**src/rtl/synch_down.sv**
```systemverilog
// Synchronous down counter with prescaler, start/stop/load control and a wrap strobe.
// Define SYNCH_DOWN_AUTORELOAD_EN to wrap from 0 to the last loaded value instead of all-ones.
module synch_down #(
  parameter int WIDTH = 4,
  parameter int DIV   = 1
) (
  input  logic             clk,
  input  logic             reset_n,
  input  logic             start,
  input  logic             stop,
  input  logic             load,
  input  logic [WIDTH-1:0] load_val,
  output logic [WIDTH-1:0] count,
  output logic             zero,
  output logic             tc,
  output logic             busy
);

  localparam int PW = (DIV > 1) ? $clog2(DIV) : 1;
  localparam logic [PW-1:0] PRE_LAST = PW'(DIV - 1);

  typedef enum logic [1:0] {IDLE, RUN, HOLD} state_t;

  state_t           state_q;
  logic [PW-1:0]    pre_q;
  logic [WIDTH-1:0] count_q;
  logic             zero_q;
  logic             tc_q;
  logic             busy_q;

  logic             tick_d;
  logic [WIDTH-1:0] wrap_val_d;
  logic [WIDTH-1:0] count_step_d;

`ifdef SYNCH_DOWN_AUTORELOAD_EN
  logic [WIDTH-1:0] rld_q;

  always_ff @(posedge clk or negedge reset_n) begin
    if (!reset_n) begin
      rld_q <= '0;
    end else if (load) begin
      rld_q <= load_val;
    end
  end

  assign wrap_val_d = rld_q;
`else
  assign wrap_val_d = '1;
`endif

  // A tick is suppressed by load or stop on the same edge.
  assign tick_d       = (state_q == RUN) && !load && !stop && (pre_q == PRE_LAST);
  assign count_step_d = (count_q == '0) ? wrap_val_d : count_q - 1'b1;

  always_ff @(posedge clk or negedge reset_n) begin
    if (!reset_n) begin
      state_q <= IDLE;
      pre_q   <= '0;
      count_q <= '0;
      zero_q  <= 1'b1;
      tc_q    <= 1'b0;
      busy_q  <= 1'b0;
    end else if (load) begin
      state_q <= IDLE;
      pre_q   <= '0;
      count_q <= load_val;
      zero_q  <= (load_val == '0);
      tc_q    <= 1'b0;
      busy_q  <= 1'b0;
    end else begin
      tc_q <= 1'b0;
      case (state_q)
        IDLE: begin
          if (start && !stop) begin
            state_q <= RUN;
            pre_q   <= '0;
            busy_q  <= 1'b1;
          end
        end
        RUN: begin
          if (stop) begin
            state_q <= HOLD;
            busy_q  <= 1'b0;
          end else if (tick_d) begin
            pre_q   <= '0;
            count_q <= count_step_d;
            zero_q  <= (count_step_d == '0);
            tc_q    <= (count_q == '0);
          end else begin
            pre_q <= pre_q + 1'b1;
          end
        end
        HOLD: begin
          // Prescaler is left untouched so the step phase survives the pause.
          if (start && !stop) begin
            state_q <= RUN;
            busy_q  <= 1'b1;
          end
        end
        default: begin
          state_q <= IDLE;
          busy_q  <= 1'b0;
        end
      endcase
    end
  end

  assign count = count_q;
  assign zero  = zero_q;
  assign tc    = tc_q;
  assign busy  = busy_q;

endmodule

```
**config.mk**
```make
export PLATFORM = asap7
export DESIGN_NAME = synch_down
export DESIGN_NICKNAME = d
export VERILOG_FILES = /design/src/rtl/synch_down.sv
export SDC_FILE = /design/constraint.sdc
export NUM_CORES = 1
export LEC_CHECK = 0
export BUFFER_PORTS_ARGS = -buffer_cell BUFx2_ASAP7_75t_R
export CAP_MARGIN = 30
export CORE_UTILIZATION = 30
export CORNER = WC
export CTS_BUF_LIST = BUFx8_ASAP7_75t_R BUFx16f_ASAP7_75t_R
export DETAILED_ROUTE_END_ITERATION = 10
export GPL_TIMING_DRIVEN = 0
export HOLD_SLACK_MARGIN = 2.0
export PLACE_DENSITY = 0.54
export SYNTH_ARGS = -nofsm -noshare
export SYNTH_HDL_FRONTEND = slang
export SYNTH_SLANG_ARGS = --single-unit
export TNS_END_PERCENT = 20
```
**constraint.sdc**
```tcl
# times in ps, capacitances in fF
create_clock -name clk -period 390 [get_ports clk]
set_input_delay 0 -clock clk [delete_from_list [all_inputs] [get_ports clk]]
set_output_delay 0 -clock clk [all_outputs]
set_load 3 [all_outputs]
```
**asap7_excerpts/config.mk**
```make
# Some lines of asap7/config.mk
# The design's config.mk overrides what is set with ?=.
export DONT_USE_CELLS          = *x1p*_ASAP7* *xp*_ASAP7*
export DONT_USE_CELLS          += SDF* ICG*
export IO_PLACER_H             ?= M4
export IO_PLACER_V             ?= M5
export MIN_ROUTING_LAYER       ?= M2
export MIN_CLK_ROUTING_LAYER   ?= M4
export MAX_ROUTING_LAYER       ?= M7
```
**asap7_excerpts/tech.lef**
```lef
# Some lines of asap7/lef/asap7_tech_1x_201209.lef
LAYER M1
  TYPE ROUTING ;
  DIRECTION VERTICAL ;
  PITCH 0.036 ;
  WIDTH 0.018 ;
END M1
LAYER M2
  TYPE ROUTING ;
  DIRECTION HORIZONTAL ;
  WIDTH 0.018 ;
  PITCH 0.045 0.036 ;
END M2
LAYER M3
  TYPE ROUTING ;
  DIRECTION VERTICAL ;
  PITCH 0.036 ;
  WIDTH 0.018 ;
END M3
LAYER M4
  TYPE ROUTING ;
  DIRECTION HORIZONTAL ;
  PITCH 0.048 ;
  WIDTH 0.024 ;
END M4
LAYER M5
  TYPE ROUTING ;
  DIRECTION VERTICAL ;
  PITCH 0.048 ;
  WIDTH 0.024 ;
END M5
LAYER M6
  TYPE ROUTING ;
  DIRECTION HORIZONTAL ;
  PITCH 0.064 ;
  WIDTH 0.032 ;
END M6
LAYER M7
  TYPE ROUTING ;
  DIRECTION VERTICAL ;
  PITCH 0.064 ;
  WIDTH 0.032 ;
  TYPE ROUTING ;
  DIRECTION VERTICAL ;
END M7
# Some lines of asap7/lef/asap7sc7p5t_28_R_1x_220121a.lef
SITE asap7sc7p5t
  CLASS CORE ;
  SIZE 0.054 BY 0.270 ;
END asap7sc7p5t
```
**asap7_excerpts/setRC.tcl**
```tcl
# Some lines of asap7/setRC.tcl
# Resistance in kohm and capacitance in fF, per um of wire. Final timing uses extracted values instead.
set_layer_rc -layer M2 -resistance 4.62311E-02 -capacitance 1.84542E-01
set_layer_rc -layer M3 -resistance 3.63251E-02 -capacitance 1.53955E-01
set_layer_rc -layer M4 -resistance 2.03083E-02 -capacitance 1.89434E-01
set_layer_rc -layer M5 -resistance 1.93005E-02 -capacitance 1.71593E-01
set_layer_rc -layer M6 -resistance 1.18619E-02 -capacitance 1.76146E-01
set_layer_rc -layer M7 -resistance 1.25311E-02 -capacitance 1.47030E-01
set_wire_rc -signal -resistance 3.23151E-02 -capacitance 1.73323E-01
set_wire_rc -clock -resistance 5.13971E-02 -capacitance 1.44549E-01
```
**asap7_excerpts/cells.lib**
```liberty
/* Parts of the Liberty data used for synthesis and timing (excerpt, values as in the source). It
   holds, for a selection of cell families, the type with the most instances after synthesis of run
   1. Some cells of the worst setup path after layout of run 1 are included. Some of that path's
   arcs have their delay table, in full. The other tables are samples, cut to their first index
   points. Units and nominal conditions, the same in each file, are given once. Everything else is
   left out. */
/* asap7/lib/NLDM/asap7sc7p5t_AO_RVT_SS_nldm_211120.lib.gz */
library (asap7sc7p5t_AO_RVT_SS_nldm_211120) {
  delay_model : table_lookup;
  capacitive_load_unit (1,ff);
  leakage_power_unit : "1pW";
  time_unit : "1ps";
  voltage_unit : "1V";
  input_threshold_pct_fall : 50;
  input_threshold_pct_rise : 50;
  nom_temperature : 100;
  nom_voltage : 0.63;
  output_threshold_pct_fall : 50;
  output_threshold_pct_rise : 50;
  slew_lower_threshold_pct_fall : 10;
  slew_lower_threshold_pct_rise : 10;
  slew_upper_threshold_pct_fall : 90;
  slew_upper_threshold_pct_rise : 90;
  operating_conditions (PVT_0P63V_100C) {
    process : 1;
    temperature : 100;
    voltage : 0.63;
  }
  lu_table_template (delay_template_7x7_x1) {
    variable_1 : input_net_transition;
    variable_2 : total_output_net_capacitance;
  }
  cell (AO21x2_ASAP7_75t_R) {
    area : 0.10206;
    pin (Y) {
      direction : output;
      function : "(A1 * A2) + (B)";
      timing () {
        related_pin : "A2";
        timing_sense : positive_unate;
        timing_type : combinational;
        cell_rise (delay_template_7x7_x1) {
          index_1 ("5, 10, 20, 40, 80, 160, 320");
          index_2 ("1.44, 2.88, 5.76, 11.52, 23.04, 46.08, 92.16");
          values ( \
            "29.2561, 35.0156, 45.091, 63.985, 101.076, 174.937, 322.461", \
            "30.8623, 36.6639, 46.7387, 65.6354, 102.738, 176.552, 324.034", \
            "34.1196, 39.844, 49.9204, 68.8349, 105.937, 179.806, 327.33", \
            "40.4318, 46.1308, 56.1774, 75.0412, 112.165, 186.048, 333.577", \
            "50.1129, 56.0026, 66.2054, 85.094, 122.195, 196.065, 343.613", \
            "63.6053, 69.4848, 80.0407, 98.9546, 136.114, 209.82, 357.257", \
            "81.7048, 88.4968, 99.2418, 118.255, 155.463, 229.616, 377.345" \
          );
        }
      }
    }
    pin (A1) {
      direction : input;
      capacitance : 0.514953;
    }
    pin (A2) {
      direction : input;
      capacitance : 0.529686;
    }
    pin (B) {
      direction : input;
      capacitance : 0.530288;
    }
  }
}
/* asap7/lib/NLDM/asap7sc7p5t_INVBUF_RVT_SS_nldm_220122.lib.gz */
library (asap7sc7p5t_INVBUF_RVT_SS_nldm_211120) {
  cell (INVx1_ASAP7_75t_R) {
    area : 0.04374;
    leakage_power () {
      value : 707.158;
    }
    pin (Y) {
      direction : output;
      function : "!A";
    }
    pin (A) {
      direction : input;
      capacitance : 0.578766;
    }
  }
}
/* asap7/lib/NLDM/asap7sc7p5t_OA_RVT_SS_nldm_211120.lib.gz */
library (asap7sc7p5t_OA_RVT_SS_nldm_211120) {
  cell (OA211x2_ASAP7_75t_R) {
    area : 0.11664;
    leakage_power () {
      value : 2244.72;
    }
    pin (Y) {
      direction : output;
      function : "(A1 * B * C) + (A2 * B * C)";
    }
    pin (A1) {
      direction : input;
      capacitance : 0.452518;
    }
    pin (A2) {
      direction : input;
      capacitance : 0.481403;
    }
    pin (B) {
      direction : input;
      capacitance : 0.364942;
    }
    pin (C) {
      direction : input;
      capacitance : 0.375156;
    }
  }
}
/* asap7/lib/NLDM/asap7sc7p5t_SEQ_RVT_SS_nldm_220123.lib */
library (asap7sc7p5t_SEQ_RVT_SS_nldm_220123) {
  power_lut_template (passive_power_template_7x1) {
    variable_1 : input_transition_time;
  }
  cell (DFFASRHQNx1_ASAP7_75t_R) {
    area : 0.37908;
    leakage_power () {
      value : 4004.39;
    }
    pin (QN) {
      direction : output;
      function : "IQN";
    }
    pin (CLK) {
      direction : input;
      capacitance : 0.433982;
      internal_power () {
        when : "(!D * !RESETN * !SETN * !QN)";
        rise_power (passive_power_template_7x1) {
          index_1 ("5, 10, 20");
          values ( \
            "0.212268, 0.210696, 0.208206" \
          );
        }
      }
    }
    pin (D) {
      direction : input;
      capacitance : 0.527811;
    }
    pin (RESETN) {
      direction : input;
      capacitance : 0.704025;
    }
    pin (SETN) {
      direction : input;
      capacitance : 1.02641;
    }
    ff (IQN,IQNN) {
      clear : "!SETN";
      clocked_on : "CLK";
      next_state : "!D";
      preset : "!RESETN";
    }
  }
}
/* asap7/lib/NLDM/asap7sc7p5t_SIMPLE_RVT_SS_nldm_211120.lib.gz */
library (asap7sc7p5t_SIMPLE_RVT_SS_nldm_211120) {
  lu_table_template (delay_template_7x7_x1) {
    variable_1 : input_net_transition;
    variable_2 : total_output_net_capacitance;
  }
  power_lut_template (power_template_7x7_x1) {
    variable_1 : input_transition_time;
    variable_2 : total_output_net_capacitance;
  }
  cell (AND2x2_ASAP7_75t_R) {
    area : 0.08748;
    leakage_power () {
      value : 2258.46;
    }
    pin (Y) {
      direction : output;
      function : "(A * B)";
    }
    pin (A) {
      direction : input;
      capacitance : 0.447496;
    }
    pin (B) {
      direction : input;
      capacitance : 0.490388;
    }
  }
  cell (AND3x1_ASAP7_75t_R) {
    area : 0.08748;
    pin (Y) {
      direction : output;
      function : "(A * B * C)";
      timing () {
        related_pin : "B";
        timing_sense : positive_unate;
        timing_type : combinational;
        cell_rise (delay_template_7x7_x1) {
          index_1 ("5, 10, 20, 40, 80, 160, 320");
          index_2 ("0.72, 1.44, 2.88, 5.76, 11.52, 23.04, 46.08");
          values ( \
            "33.6569, 39.564, 49.8215, 68.7837, 105.788, 179.452, 326.543", \
            "34.9345, 40.8306, 51.0762, 70.0418, 107.052, 180.686, 327.81", \
            "37.3614, 43.2361, 53.491, 72.458, 109.476, 183.121, 330.244", \
            "42.0792, 47.922, 58.1606, 77.1528, 114.174, 187.835, 334.959", \
            "49.7232, 55.8127, 66.2877, 85.4191, 122.484, 196.174, 343.306", \
            "61.1258, 67.4347, 78.0918, 97.4716, 134.817, 208.641, 355.692", \
            "77.8002, 84.6738, 95.8631, 115.464, 152.936, 227.205, 374.672" \
          );
        }
      }
    }
    pin (A) {
      direction : input;
      capacitance : 0.548668;
    }
    pin (B) {
      direction : input;
      capacitance : 0.511133;
    }
    pin (C) {
      direction : input;
      capacitance : 0.510343;
    }
  }
  cell (XNOR2x1_ASAP7_75t_R) {
    area : 0.17496;
    leakage_power () {
      value : 3323.63;
    }
    pin (Y) {
      direction : output;
      function : "(A * B) + (!A * !B)";
      internal_power () {
        related_pin : "B";
        when : "!A";
        rise_power (power_template_7x7_x1) {
          index_1 ("5, 10");
          index_2 ("0.72, 1.44, 2.88");
          values ( \
            "0.231946, 0.232779, 0.233461", \
            "0.229347, 0.230147, 0.231665" \
          );
        }
      }
    }
    pin (A) {
      direction : input;
      capacitance : 1.3931;
    }
    pin (B) {
      direction : input;
      capacitance : 1.40192;
    }
  }
}
```
# Word level (Yosys, flattened, before mapping)
# Index checks and enable logic that the tools add are counted.
totals:
  regBits: 10
  in_bits: 9
  output_inout_bits: 7
op_classes:
  n_addsub: 2
  n_eq_ne: 7
  muxes: 26
  bitwise_logic: 1
  reduce_logical: 17
ops:
  columns: ["operator", "count"]
  rows:
  - ["$mux W4", 5]
  - ["$mux W1", 15]
  - ["$logic_not A4 Y1", 3]
  - ["$ne A3 B3 Y1 const B", 3]
  - ["$mux W2", 3]
  - ["$reduce_and A3 Y1", 2]
  - ["$logic_and A1 B1 Y1", 4]
  - ["$pmux W1 S2", 2]
  - ["$pmux W2 S2", 1]
  - ["$reduce_bool A2 Y1", 2]
  - ["$sub A4 B1 Y4 const B", 1]
  - ["$ne A3 B1 Y1 const B", 1]
  - ["$reduce_bool A3 Y1", 1]
  - ["$eq A2 B1 Y1 const B", 1]
  - ["$eq A2 B2 Y1 const B", 1]
  - ["$logic_not A1 Y1", 2]
  - ["$logic_not A2 Y1", 1]
  - ["$ne A2 B1 Y1 const B", 1]
  - ["$reduce_and A2 Y1", 1]
  - ["$reduce_or A2 Y1", 1]
  - ["$add A1 B1 Y1 const B", 1]
  - ["$not A1 Y1", 1]

# Logic depth before layout (Yosys ltp)
# Gate-level depths: netlist of run 1.
depth:
  ltp_word: 8
  mapped_depth: 4
  depth_no_buf: 4

# Worst setup path before layout of run 1
# OpenSTA, ideal clock, no wires.
synth_path:
  path_type: "register to register"
  start: "register count_q[1] (netlist: count[1])"
  end: "register count_q[3] (netlist: count[3])"
  arrival_time_ps: 284.6
  t_required_ps: 355.7
  slack_ps: 71.1
  path_stages_with_launch: 5
  synth_period_minus_slack_ps: 318.9
  path_cell_list: "DFFASRHQNx1 > AND3x1 > AND5x1 > XNOR2x1 > AO21x2"
synth_between:
  elab_chain_cells: 6
  word_cells_on_any_way: 7
synth_lines:
  columns: ["item", "line", "source"]
  rows:
  - ["from (decl)", "26", "logic [WIDTH-1:0] count_q;"]
  - ["from (signal assigned)", "66", "count_q <= load_val;"]
  - ["from (signal assigned)", "86", "count_q <= count_step_d;"]
  - ["$sub A4 B1 Y4 or $logic_not A4 Y1 (tied branches)", "53", "assign count_step_d = (count_q == '0) ? wrap_val_d : count_q - 1'b1;"]
  - ["$mux W4 (*)", "53", null]
  - ["$mux W4 (*)", "84", "end else if (tick_d) begin"]
  - ["$mux W4 (*)", "81", "if (stop) begin"]
  - ["$mux W4 (*)", "72", "case (state_q)"]
  - ["$mux W4 (*)", "63", "end else if (load) begin"]
# Every way passes the cells marked *; elsewhere a longest branch is shown, timed or not. The select of a mux whose other input is x is not followed.
# A chain may end at the register's enable or synchronous reset.

# Worst setup path in the final report of run 1
# Ends and elaborated chain as after synthesis.

# Use of the excerpt's cells after synthesis of run 1
synth_cell_usage:
  columns: ["cell_type", "count", "area_um2"]
  rows:
  - ["INVx1", 12, 0.525]
  - ["DFFASRHQNx1", 9, 3.412]
  - ["AND2x2", 5, 0.437]
  - ["XNOR2x1", 4, 0.700]
  - ["AND3x1", 3, 0.262]
  - ["OA211x2", 2, 0.233]
  - ["AO21x2", 2, 0.204]
  - ["other types (13)", 19, 1.866]
  - ["total", 56, 7.640]

# Worst setup path after layout of run 1, arc by arc
# Loads are pin plus wire capacitance. Wire resistance can move a delay away from a plain table lookup.
layout_launch:
  path_type: "register to register"
  launch_clock_arrival_ps: 58.7
layout_path_arcs:
  columns: ["cell_type", "pins", "edges", "wire_delay_in_ps", "in_slew_ps", "fanout", "load_cap_fF", "arc_delay_ps"]
  rows:
  - ["DFFASRHQNx1", "CLK to QN", "rise to rise", 0.0, 15.8, 6, 4.50, 113.5]
  - ["AND3x1", "B to Y", "rise to rise", 0.4, 87.1, 1, 0.60, 49.7]
  - ["AND5x1", "E to Y", "rise to rise", 0.0, 19.9, 1, 1.52, 67.0]
  - ["XNOR2x1", "B to Y", "rise to rise", 0.1, 36.3, 1, 0.69, 35.5]
  - ["AO21x2", "A2 to Y", "rise to rise", 0.0, 34.1, 1, 0.65, 35.4]
layout_path_end:
  arrival_time_ps: 360.4
  t_required_ps: 420.0
  slack_ps: 59.6

==> results of run 1 <==
==> state kept, by name, summed over array words and instances (netlist names) <==
| signal | flops |
|---|---|
| state_q | 1 |
| pre_q | 1 |
| zero | 1 |
| count | 4 |
| busy | 1 |
| tc | 1 |
==> what timing repair did <==
item	4_1_cts	5_1_grt
hold buffers	11	0
resized for setup	0	0
hold endpoints to repair	16	0
setup buffers	0	0
==> stage by stage <==
| step | area (sq um) | util, % |
|---|---|---|
| 5_1_grt | 11.5 | 47.6 |
| 4_1_cts | 11.5 | 47.6 |
| 3_5_place_dp | 10.1 | 42.0 |
| 2_1_floorplan | 7.99 | - |
| 3_3_place_gp | 10.1 | 42.0 |
| 6_report | 11.5 | 47.6 |
==> layout by cell type (no fill, tap or decap), types with 2 or more instances in the layout <==
| master | synthesis | routed |
|---|---|---|
| BUFx2 | 0 | 26 |
| INVx1 | 12 | 13 |
| DFFASRHQNx1 | 9 | 9 |
| TIEHIx1 | 1 | 9 |
| AND2x2 | 5 | 5 |
| AND5x1 | 4 | 4 |
| XNOR2x1 | 4 | 4 |
| AND3x1 | 3 | 3 |
| BUFx8 | 0 | 3 |
| AO21x2 | 2 | 2 |
| AO21x1 | 2 | 2 |
| OA211x2 | 2 | 2 |
| OA21x2 | 2 | 2 |
| OR3x1 | 2 | 2 |
==> worst max-delay path by stage <==
stage	slack (ps)	start	endpoint	cells past startpoint
6_report	60	count[1]	count[3]	4
5_1_grt	52	count[1]	count[3]	4
4_1_cts	58	count[1]	count[3]	4
3_5_place_dp	60	count[1]	count[3]	4
3_3_place_gp	60	count[1]	count[3]	4
2_1_floorplan	71	count[1]	count[3]	4
==> cells in the mapped netlist (2+ instances only) <==
cell type	number	area share, %
OA211x2	2	3.1
INVx1	12	6.9
OR3x1	2	2.3
AND2x2	5	5.7
AO21x1	2	2.3
XNOR2x1	4	9.2
OA21x2	2	2.7
DFFASRHQNx1	9	45
AO21x2	2	2.7
AND5x1	4	6.1
AND3x1	3	3.4
==> power groups by stage <==
stage | sequential [W] | combinational [W] | clock [W]
floorplan | 0.0000186 | 0.00000848 | 0
global placement | 0.0000188 | 0.0000124 | 0
detailed placement | 0.0000188 | 0.0000124 | 0
CTS | 0.0000186 | 0.0000138 | 0.0000293
global route | 0.0000187 | 0.0000144 | 0.0000303
finish | 0.0000186 | 0.0000137 | 0.0000289
==> worst max-delay path: stages, from the launching register on <==
cell and delay, ps:
DFFASRHQNx1 113, AND3x1 50, AND5x1 67, XNOR2x1 35, AO21x2 35
==> area by class of cell <==
class / count / area share [%]
multi-input cells: 32 / 30.5
flip-flops and latches: 9 / 29.7
repair buffers: 26 / 16.5
well taps: 36 / 9.13
inverters: 14 / 5.83
clock buffers: 3 / 4.56
tie cells: 9 / 3.42
clock inverters: 1 / 0.380
==> routing by layer <==
layer | GRT usage (%) | vias up
M1 | - | 248
M2 | 7.53 | 316
M3 | 8.48 | 33
M4 | 2.42 | 13
M5 | 2.82 | 0
M6 | 0 | 0
M7 | 0 | -
==> cell families (layout without fill, tap and decap cells) <==
family,after synthesis,in the layout,synth area share (%)
compound gates,10,10,13.7
buf+inv,14,44,8.78
flops,9,9,44.7
simple gates,18,18,23.1
other cells,1,9,0.573
xor+xnor,4,4,9.16
==> results.md, run 1 <==
* Leak Pwr at 110 nW
* Tightest Pin Transition at 104 ps
* CTS clk-pin slew, worst paths at 16 ps
* GRT overflow at 0
* Status: finished, final reports clean
* Syn Inst Count at 56
* DR WL M3 at 74 um
* Post-route insts no fill at 130
* Synth Area per Inst at 0.136 sq um
* Initial cell density of the core at 31.6%
* Slew Viols, Final at 0
* Seq pwr share at 30.4%
* Die Ht at 7.05 um
* Final setup viols at 0
* Pwr per Cell Area at 5320 nW/um^2
* Fraction of layout cells with a size suffix above 1 at 45.7%
* Io pins at 16
* Clock Skew at 1.38 ps
* HP Class: input port to flop
* Overall Power at 0.0000612 W
* Clock root buffer: BUFx8
* Row count at 18
* Vias in the first global route at 640
* Total CTS buffers at 3
* Skew-Pair Late Insertion Delay at 59 ps
* First-pass GRT wire length at 262 um
* Die Span X at 7.05 um
* Setup ws final at 59.6 ps
* WL per Instance at 1.18 um
* R2r setup slk at 60 ps
* Maximum buffer depth of the clock tree at 2
* Critical path launch point type: flop
* CTS H-tree depth at 1
* Hold_sp: load
* Req. time, crit path at 420 ps
* PortBufs at 15
* Sw Share at 27.2%
* Async SR Flop Fraction at 100%
* Max Clock Freq at 3.03 GHz
* CTS tree: done
* Drt pass-1 iters at 4
* Mapped Area at 7.64 sq um
* Net count, final at 104
* R2r endpoint: count[3]
* CP max FO at 6
* WHS at 8.59 ps
* Antenna Nets Post-Route at 0
* Die area at 49.6 sq um
* N_diodes at 0
* Clk network pwr share at 47.2%
* Crit path DAT at 360 ps
* Post-Route WL at 154 um
* Post-route minimum period at 330 ps
* Hold path endpoint: pre_q
* M2 wire length at 54 um
* Combinational power share at 22.4%
* Top sig layer: M5
* Critical path type: flop to flop
* Max VDD drop at 2.14 mV
* Reg2reg start: count[1]
* Sequential element share of the synthesized area at 44.7%
* Pre-CTS setup slack at 60.2 ps
* DR iter-0 viols at 8
* Top FF cell, synth: DFFASRHQNx1
* Area Growth Syn to Fin at 50.6%
* Final Hold Vio Count at 0
* Register Area at 3.41 sq um
* Area occupied by multi-input gates at 3.51 sq um
* Drc violations at 0
* Synth cell types at 20
* CP Capture Type: flop
* Largest net degree at the start of global routing at 10
* Final worst path period share at 84.7%
* Max Cap Viol at 0
* RSZ-0062 raised after global routing: false
* Worst r2r path cells at 4
* Placed cells at 115
* Final HPWL DP at 114 um
* Internal Pwr Total at 0.0000444 W
* Setup TNS at 0 ps
* Gr usage total at 4.29%
* Vias per std cell at 4.69
* Hold path cells at 4
* Via count at 610
* Clk sink count at 9
* #FFs+latches synth at 9
* Net Sw Power at 0.0000166 W
* M4 routed WL at 14 um
* Fillers at 138
* Core area at 24.1 sq um
* Ys Warns at 1
* Gpl congestion at 0.482
* Max-Slew Margin vs Limit at 67.6%
Power figures use the tool's default switching activity.
==> run 2, diff against run 1 <==
Clock period 390 ps to 325 ps, I/O delays scaled along.
==> results.md, run 2 (synthesized netlist as in run 1, its figures left out) <==
* WL per Instance at 1.20 um
* Core area at 24.1 sq um
* Fillers at 143
* Fin area at 11.7 sq um
* Status: finished, final reports clean
* Placed cell areas at 10.1 sq um
* Post-route insts no fill at 133
* Pwr per Cell Area at 6330 nW/um^2
* Net count, final at 107
* Worst r2r path cells at 4
* Req. time, crit path at 355 ps
* GRT overflow at 0
* RSZ-0062 raised after global routing: false
* DR iter-0 viols at 8
* Vias per std cell at 4.68
* Crit path DAT at 343 ps
* Max Cap Viol at 0
* Fraction of layout cells with a size suffix above 1 at 47.4%
* Drc violations at 0
* Antenna Nets Post-Route at 0
* Leak Pwr at 114 nW
* Drt pass-1 iters at 4
* Largest net degree at the start of global routing at 10
* Die Ht at 7.05 um
* Skew-Pair Late Insertion Delay at 59 ps
* Slew Viols, Final at 0
* N_diodes at 0
* Final setup viols at 0
* WHS at 9.30 ps
* PortBufs at 15
* Max Clock Freq at 3.19 GHz
* First-pass GRT wire length at 273 um
* Initial cell density of the core at 31.6%
* Die Span X at 7.05 um
* Vias in the first global route at 650
* Area occupied by multi-input gates at 3.51 sq um
* Die area at 49.6 sq um
* Final HPWL DP at 114 um
* Clock root buffer: BUFx8
* Clk sink count at 9
* Register Area at 3.41 sq um
* CTS H-tree depth at 1
* Total CTS buffers at 3
* Max reg flops at 4
* Final worst path period share at 96.4%
* Max VDD drop at 2.58 mV
* Critical path launch point type: flop
* CTS tree: done
* Tightest Pin Transition at 102 ps
* Commonest non-fill, non-tap cells in the layout: 28 x BUFx2, 13 x INVx1, 9 x DFFASRHQNx1, 9 x TIEHIx1, 5 x AND2x2
* Row count at 18
* Placed cells at 115
* Commonest non-fill, non-tap cell in the layout: BUFx2
* Gpl congestion at 0.482
* Maximum buffer depth of the clock tree at 2
* R2r setup slk at 12 ps
* Via count at 622
* Post-Route WL at 160 um
* Max-Slew Margin vs Limit at 68.2%
* Final Hold Vio Count at 0
* Clock Skew at 1.46 ps
* Setup ws final at 11.6 ps
* Area Growth Syn to Fin at 53.6%
* Pre-CTS setup slack at -4.78 ps
* Post-Route Utilization at 48.6%
* CP max FO at 4
* HP Class: input port to async pin
* Gr usage total at 4.48%
* CTS clk-pin slew, worst paths at 17 ps
* Critical path type: flop to flop
* Io pins at 16
* Post-route minimum period at 313 ps
* CP Capture Type: flop
## run 2: critical path, cell delays in order, from the launching register on
cell	delay, ps
DFFASRHQNx1	101
AND3x1	46
AND5x1	67
XNOR2x1	35
AO21x2	35
## run 2: final timing paths
| path | start | to |
|---|---|---|
| hold reg to reg | zero | zero |
| setup reg to reg | count[0] | count[3] |
| min in group clk | load | pre_q |
| setup / recovery | count[0] | count[3] |
| hold / removal | reset_n | busy |
| max in group asynchronous | reset_n | zero |
## run 2: repair_timing
| action | in CTS | in global routing |
|---|---|---|
| setup buffers | 2 | 1 |
| setup endpoints to repair | 2 | 2 |
| endpoints found under the hold margin | 16 | 0 |
| hold buffers | 11 | 0 |
| resized for setup | 0 | 0 |
| pin swaps | 0 | 0 |
## run 2: layout make-up
type / count / area share (%)
Sequential cell: 9 / 29.1
Clock buffer: 3 / 4.47
Inverter: 14 / 5.71
Tap cell: 36 / 8.94
Clock inverter: 1 / 0.373
Tie cell: 9 / 3.35
Multi-Input combinational cell: 32 / 29.9
Timing Repair Buffer: 29 / 18.1
## run 2: metal layers
| metal | up-vias | track usage (%) | wire length, um |
|---|---|---|---|
| M1 | 254 | - | - |
| M2 | 327 | 8.06 | 58 |
| M3 | 28 | 8.86 | 78 |
| M4 | 13 | 2.42 | 14 |
| M5 | 0 | 2.82 | 10 |
| M6 | 0 | 0 | 0 |
| M7 | - | 0 | 0 |
## run 2: report_power, final
part	switching, W	internal (W)	leakage [nW]
clock	0.00000990	0.0000249	10.3
sequential	0.00000163	0.0000199	19.2
combinational	0.00000876	0.00000919	84.5
total	0.0000203	0.0000539	114
## run 2: per-stage QoR
step                      setup TNS, ps   power, W
after global routing                  0  0.0000770
after CTS                             0  0.0000747
final                                 0  0.0000743
after floorplan                       0  0.0000325
after detailed placement          -4.80  0.0000375
after global placement            -4.91  0.0000374
==> run 3, diff against run 2 <==
Settings changed: CTS_BUF_LIST BUFx8_ASAP7_75t_R BUFx16f_ASAP7_75t_R to BUFx4_ASAP7_75t_R.
==> results.md, run 3 (synthesized netlist as in run 1, its figures left out) <==
* Status: finished, final reports clean
* RSZ-0062 raised after global routing: true
* HP Class: input port to flop
* Die Span X at 7.05 um
* Critical path launch point type: flop
* Sw Share at 29.8%
* First-pass GRT wire length at 271 um
* Post-Route WL at 157 um
* Antenna Nets Post-Route at 0
* R2r endpoint: count[3]
* WL per Instance at 1.15 um
* Setup ws final at 5.25 ps
* Drt pass-1 iters at 2
* DR iter-0 viols at 8
* Clock root buffer: BUFx4
* Initial cell density of the core at 31.6%
* Reg2reg start: count[0]
* Seq pwr share at 32.9%
* Max reg flops at 4
* Internal Pwr Total at 0.0000465 W
* WHS at 14.0 ps
* Pre-CTS setup slack at -4.78 ps
* PortBufs at 15
* Crit path DAT at 360 ps
* Io pins at 16
* Critical path type: flop to flop
* Gr usage total at 4.34%
* Max Cap Viol at 0
* Row count at 18
* Vias in the first global route at 684
* Net Sw Power at 0.0000198 W
* Fraction of layout cells with a size suffix above 1 at 51.5%
* Largest net degree at the start of global routing at 10
* Leak Pwr at 115 nW
* N_diodes at 0
* Gpl congestion at 0.482
* Placed cells at 115
* Max Clock Freq at 3.13 GHz
* Final setup viols at 0
* Post-route insts no fill at 137
* Clk network pwr share at 39.6%
* Via count at 649
* Tightest Pin Transition at 102 ps
* GRT overflow at 0
* Post-route minimum period at 320 ps
* CP max FO at 4
* Critical path startpoint: count[0]
* Area Growth Syn to Fin at 57.4%
* Setup TNS at 0 ps
* Drc violations at 0
* CTS tree: done
* Final Hold Vio Count at 0
* Max-Slew Margin vs Limit at 68.0%
* Vias per std cell at 4.74
* Clock Skew at 1.99 ps
* Slew Viols, Final at 0
* Total CTS buffers at 3
* Commonest non-fill, non-tap cell in the layout: BUFx2
* CTS clk-pin slew, worst paths at 21 ps
* Worst r2r path cells at 4
* Req. time, crit path at 365 ps
* Max VDD drop at 1.91 mV
* Hold path endpoint: count[0]
* Maximum buffer depth of the clock tree at 2
* Die area at 49.6 sq um
* Hold_sp: load_val[0]
* Final worst path period share at 98.4%
* Placed cell areas at 10.1 sq um
* Skew-Pair Late Insertion Delay at 67 ps
* R2r setup slk at 5 ps
* Clk sink count at 9
* Final HPWL DP at 114 um
* Commonest non-fill, non-tap cells in the layout: 33 x BUFx2, 12 x INVx1, 9 x DFFASRHQNx1, 9 x TIEHIx1, 5 x AND2x2
* CP Capture Type: flop
* Pwr per Cell Area at 5520 nW/um^2
* Hold path cells at 4
* CTS H-tree depth at 1
* Combinational power share at 27.5%
* Core area at 24.1 sq um
* Net count, final at 111
* Die Ht at 7.05 um
* Fin area at 12.0 sq um
[run 3: cell types whose count changed in the layout (fill, tap and decap cells not counted), sizes merged]
cell | previous run | this run
BUF | 32 | 37
INV | 15 | 14
[run 3: worst max path at each step]
stage                          end  slack [ps]  cells past startpoint
after floorplan           count[3]           6                      4
after global placement    count[3]          -5                      4
after detailed placement  count[3]          -5                      4
after CTS                 count[3]        0.04                      4
after global routing      count[3]          -2                      4
final                     count[3]           5                      4
[run 3: final cells by class]
| type | count | area [sq um] |
|---|---|---|
| clock buffer | 4 | 0.408 |
| tap | 36 | 1.05 |
| fill | 143 | 12.1 |
| multi-input combinational | 32 | 3.69 |
| timing repair buffer | 33 | 2.41 |
| inverter | 14 | 0.671 |
| tie | 9 | 0.394 |
| sequential | 9 | 3.41 |
[run 3: timing repair]
item                                    CTS  global route
resized for setup                         0             1
pin swaps                                 0             0
setup buffers                             1             1
endpoints found under the setup margin    1             3
hold buffers                             16             0
endpoints found under the hold margin    17             0
[run 3: metrics by stage]
step | total power, W | utilization, %
5_1_grt | 0.0000689 | 49.8
3_3_place_gp | 0.0000374 | 42.0
2_1_floorplan | 0.0000325 | -
4_1_cts | 0.0000664 | 48.8
3_5_place_dp | 0.0000375 | 42.0
6_report | 0.0000664 | 49.8
[run 3: power groups by stage]
stage	clock (W)	combinational [W]	sequential [W]
floorplan	0	0.0000102	0.0000223
global placement	0	0.0000149	0.0000226
detailed placement	0	0.0000149	0.0000226
CTS	0.0000267	0.0000178	0.0000219
global route	0.0000277	0.0000192	0.0000220
finish	0.0000263	0.0000182	0.0000219
[run 3: worst max-delay path: stages (launching register included)]
cell and delay, ps:
DFFASRHQNx1 107, AND3x1 48, AND5x1 67, XNOR2x1 36, AO21x2 36
[run 3: metal layers]
layer	wire, um	track usage [%]
M3	76	8.93
M5	10	2.56
M4	14	2.42
M2	56	7.45
M7	0	0
M6	0	0
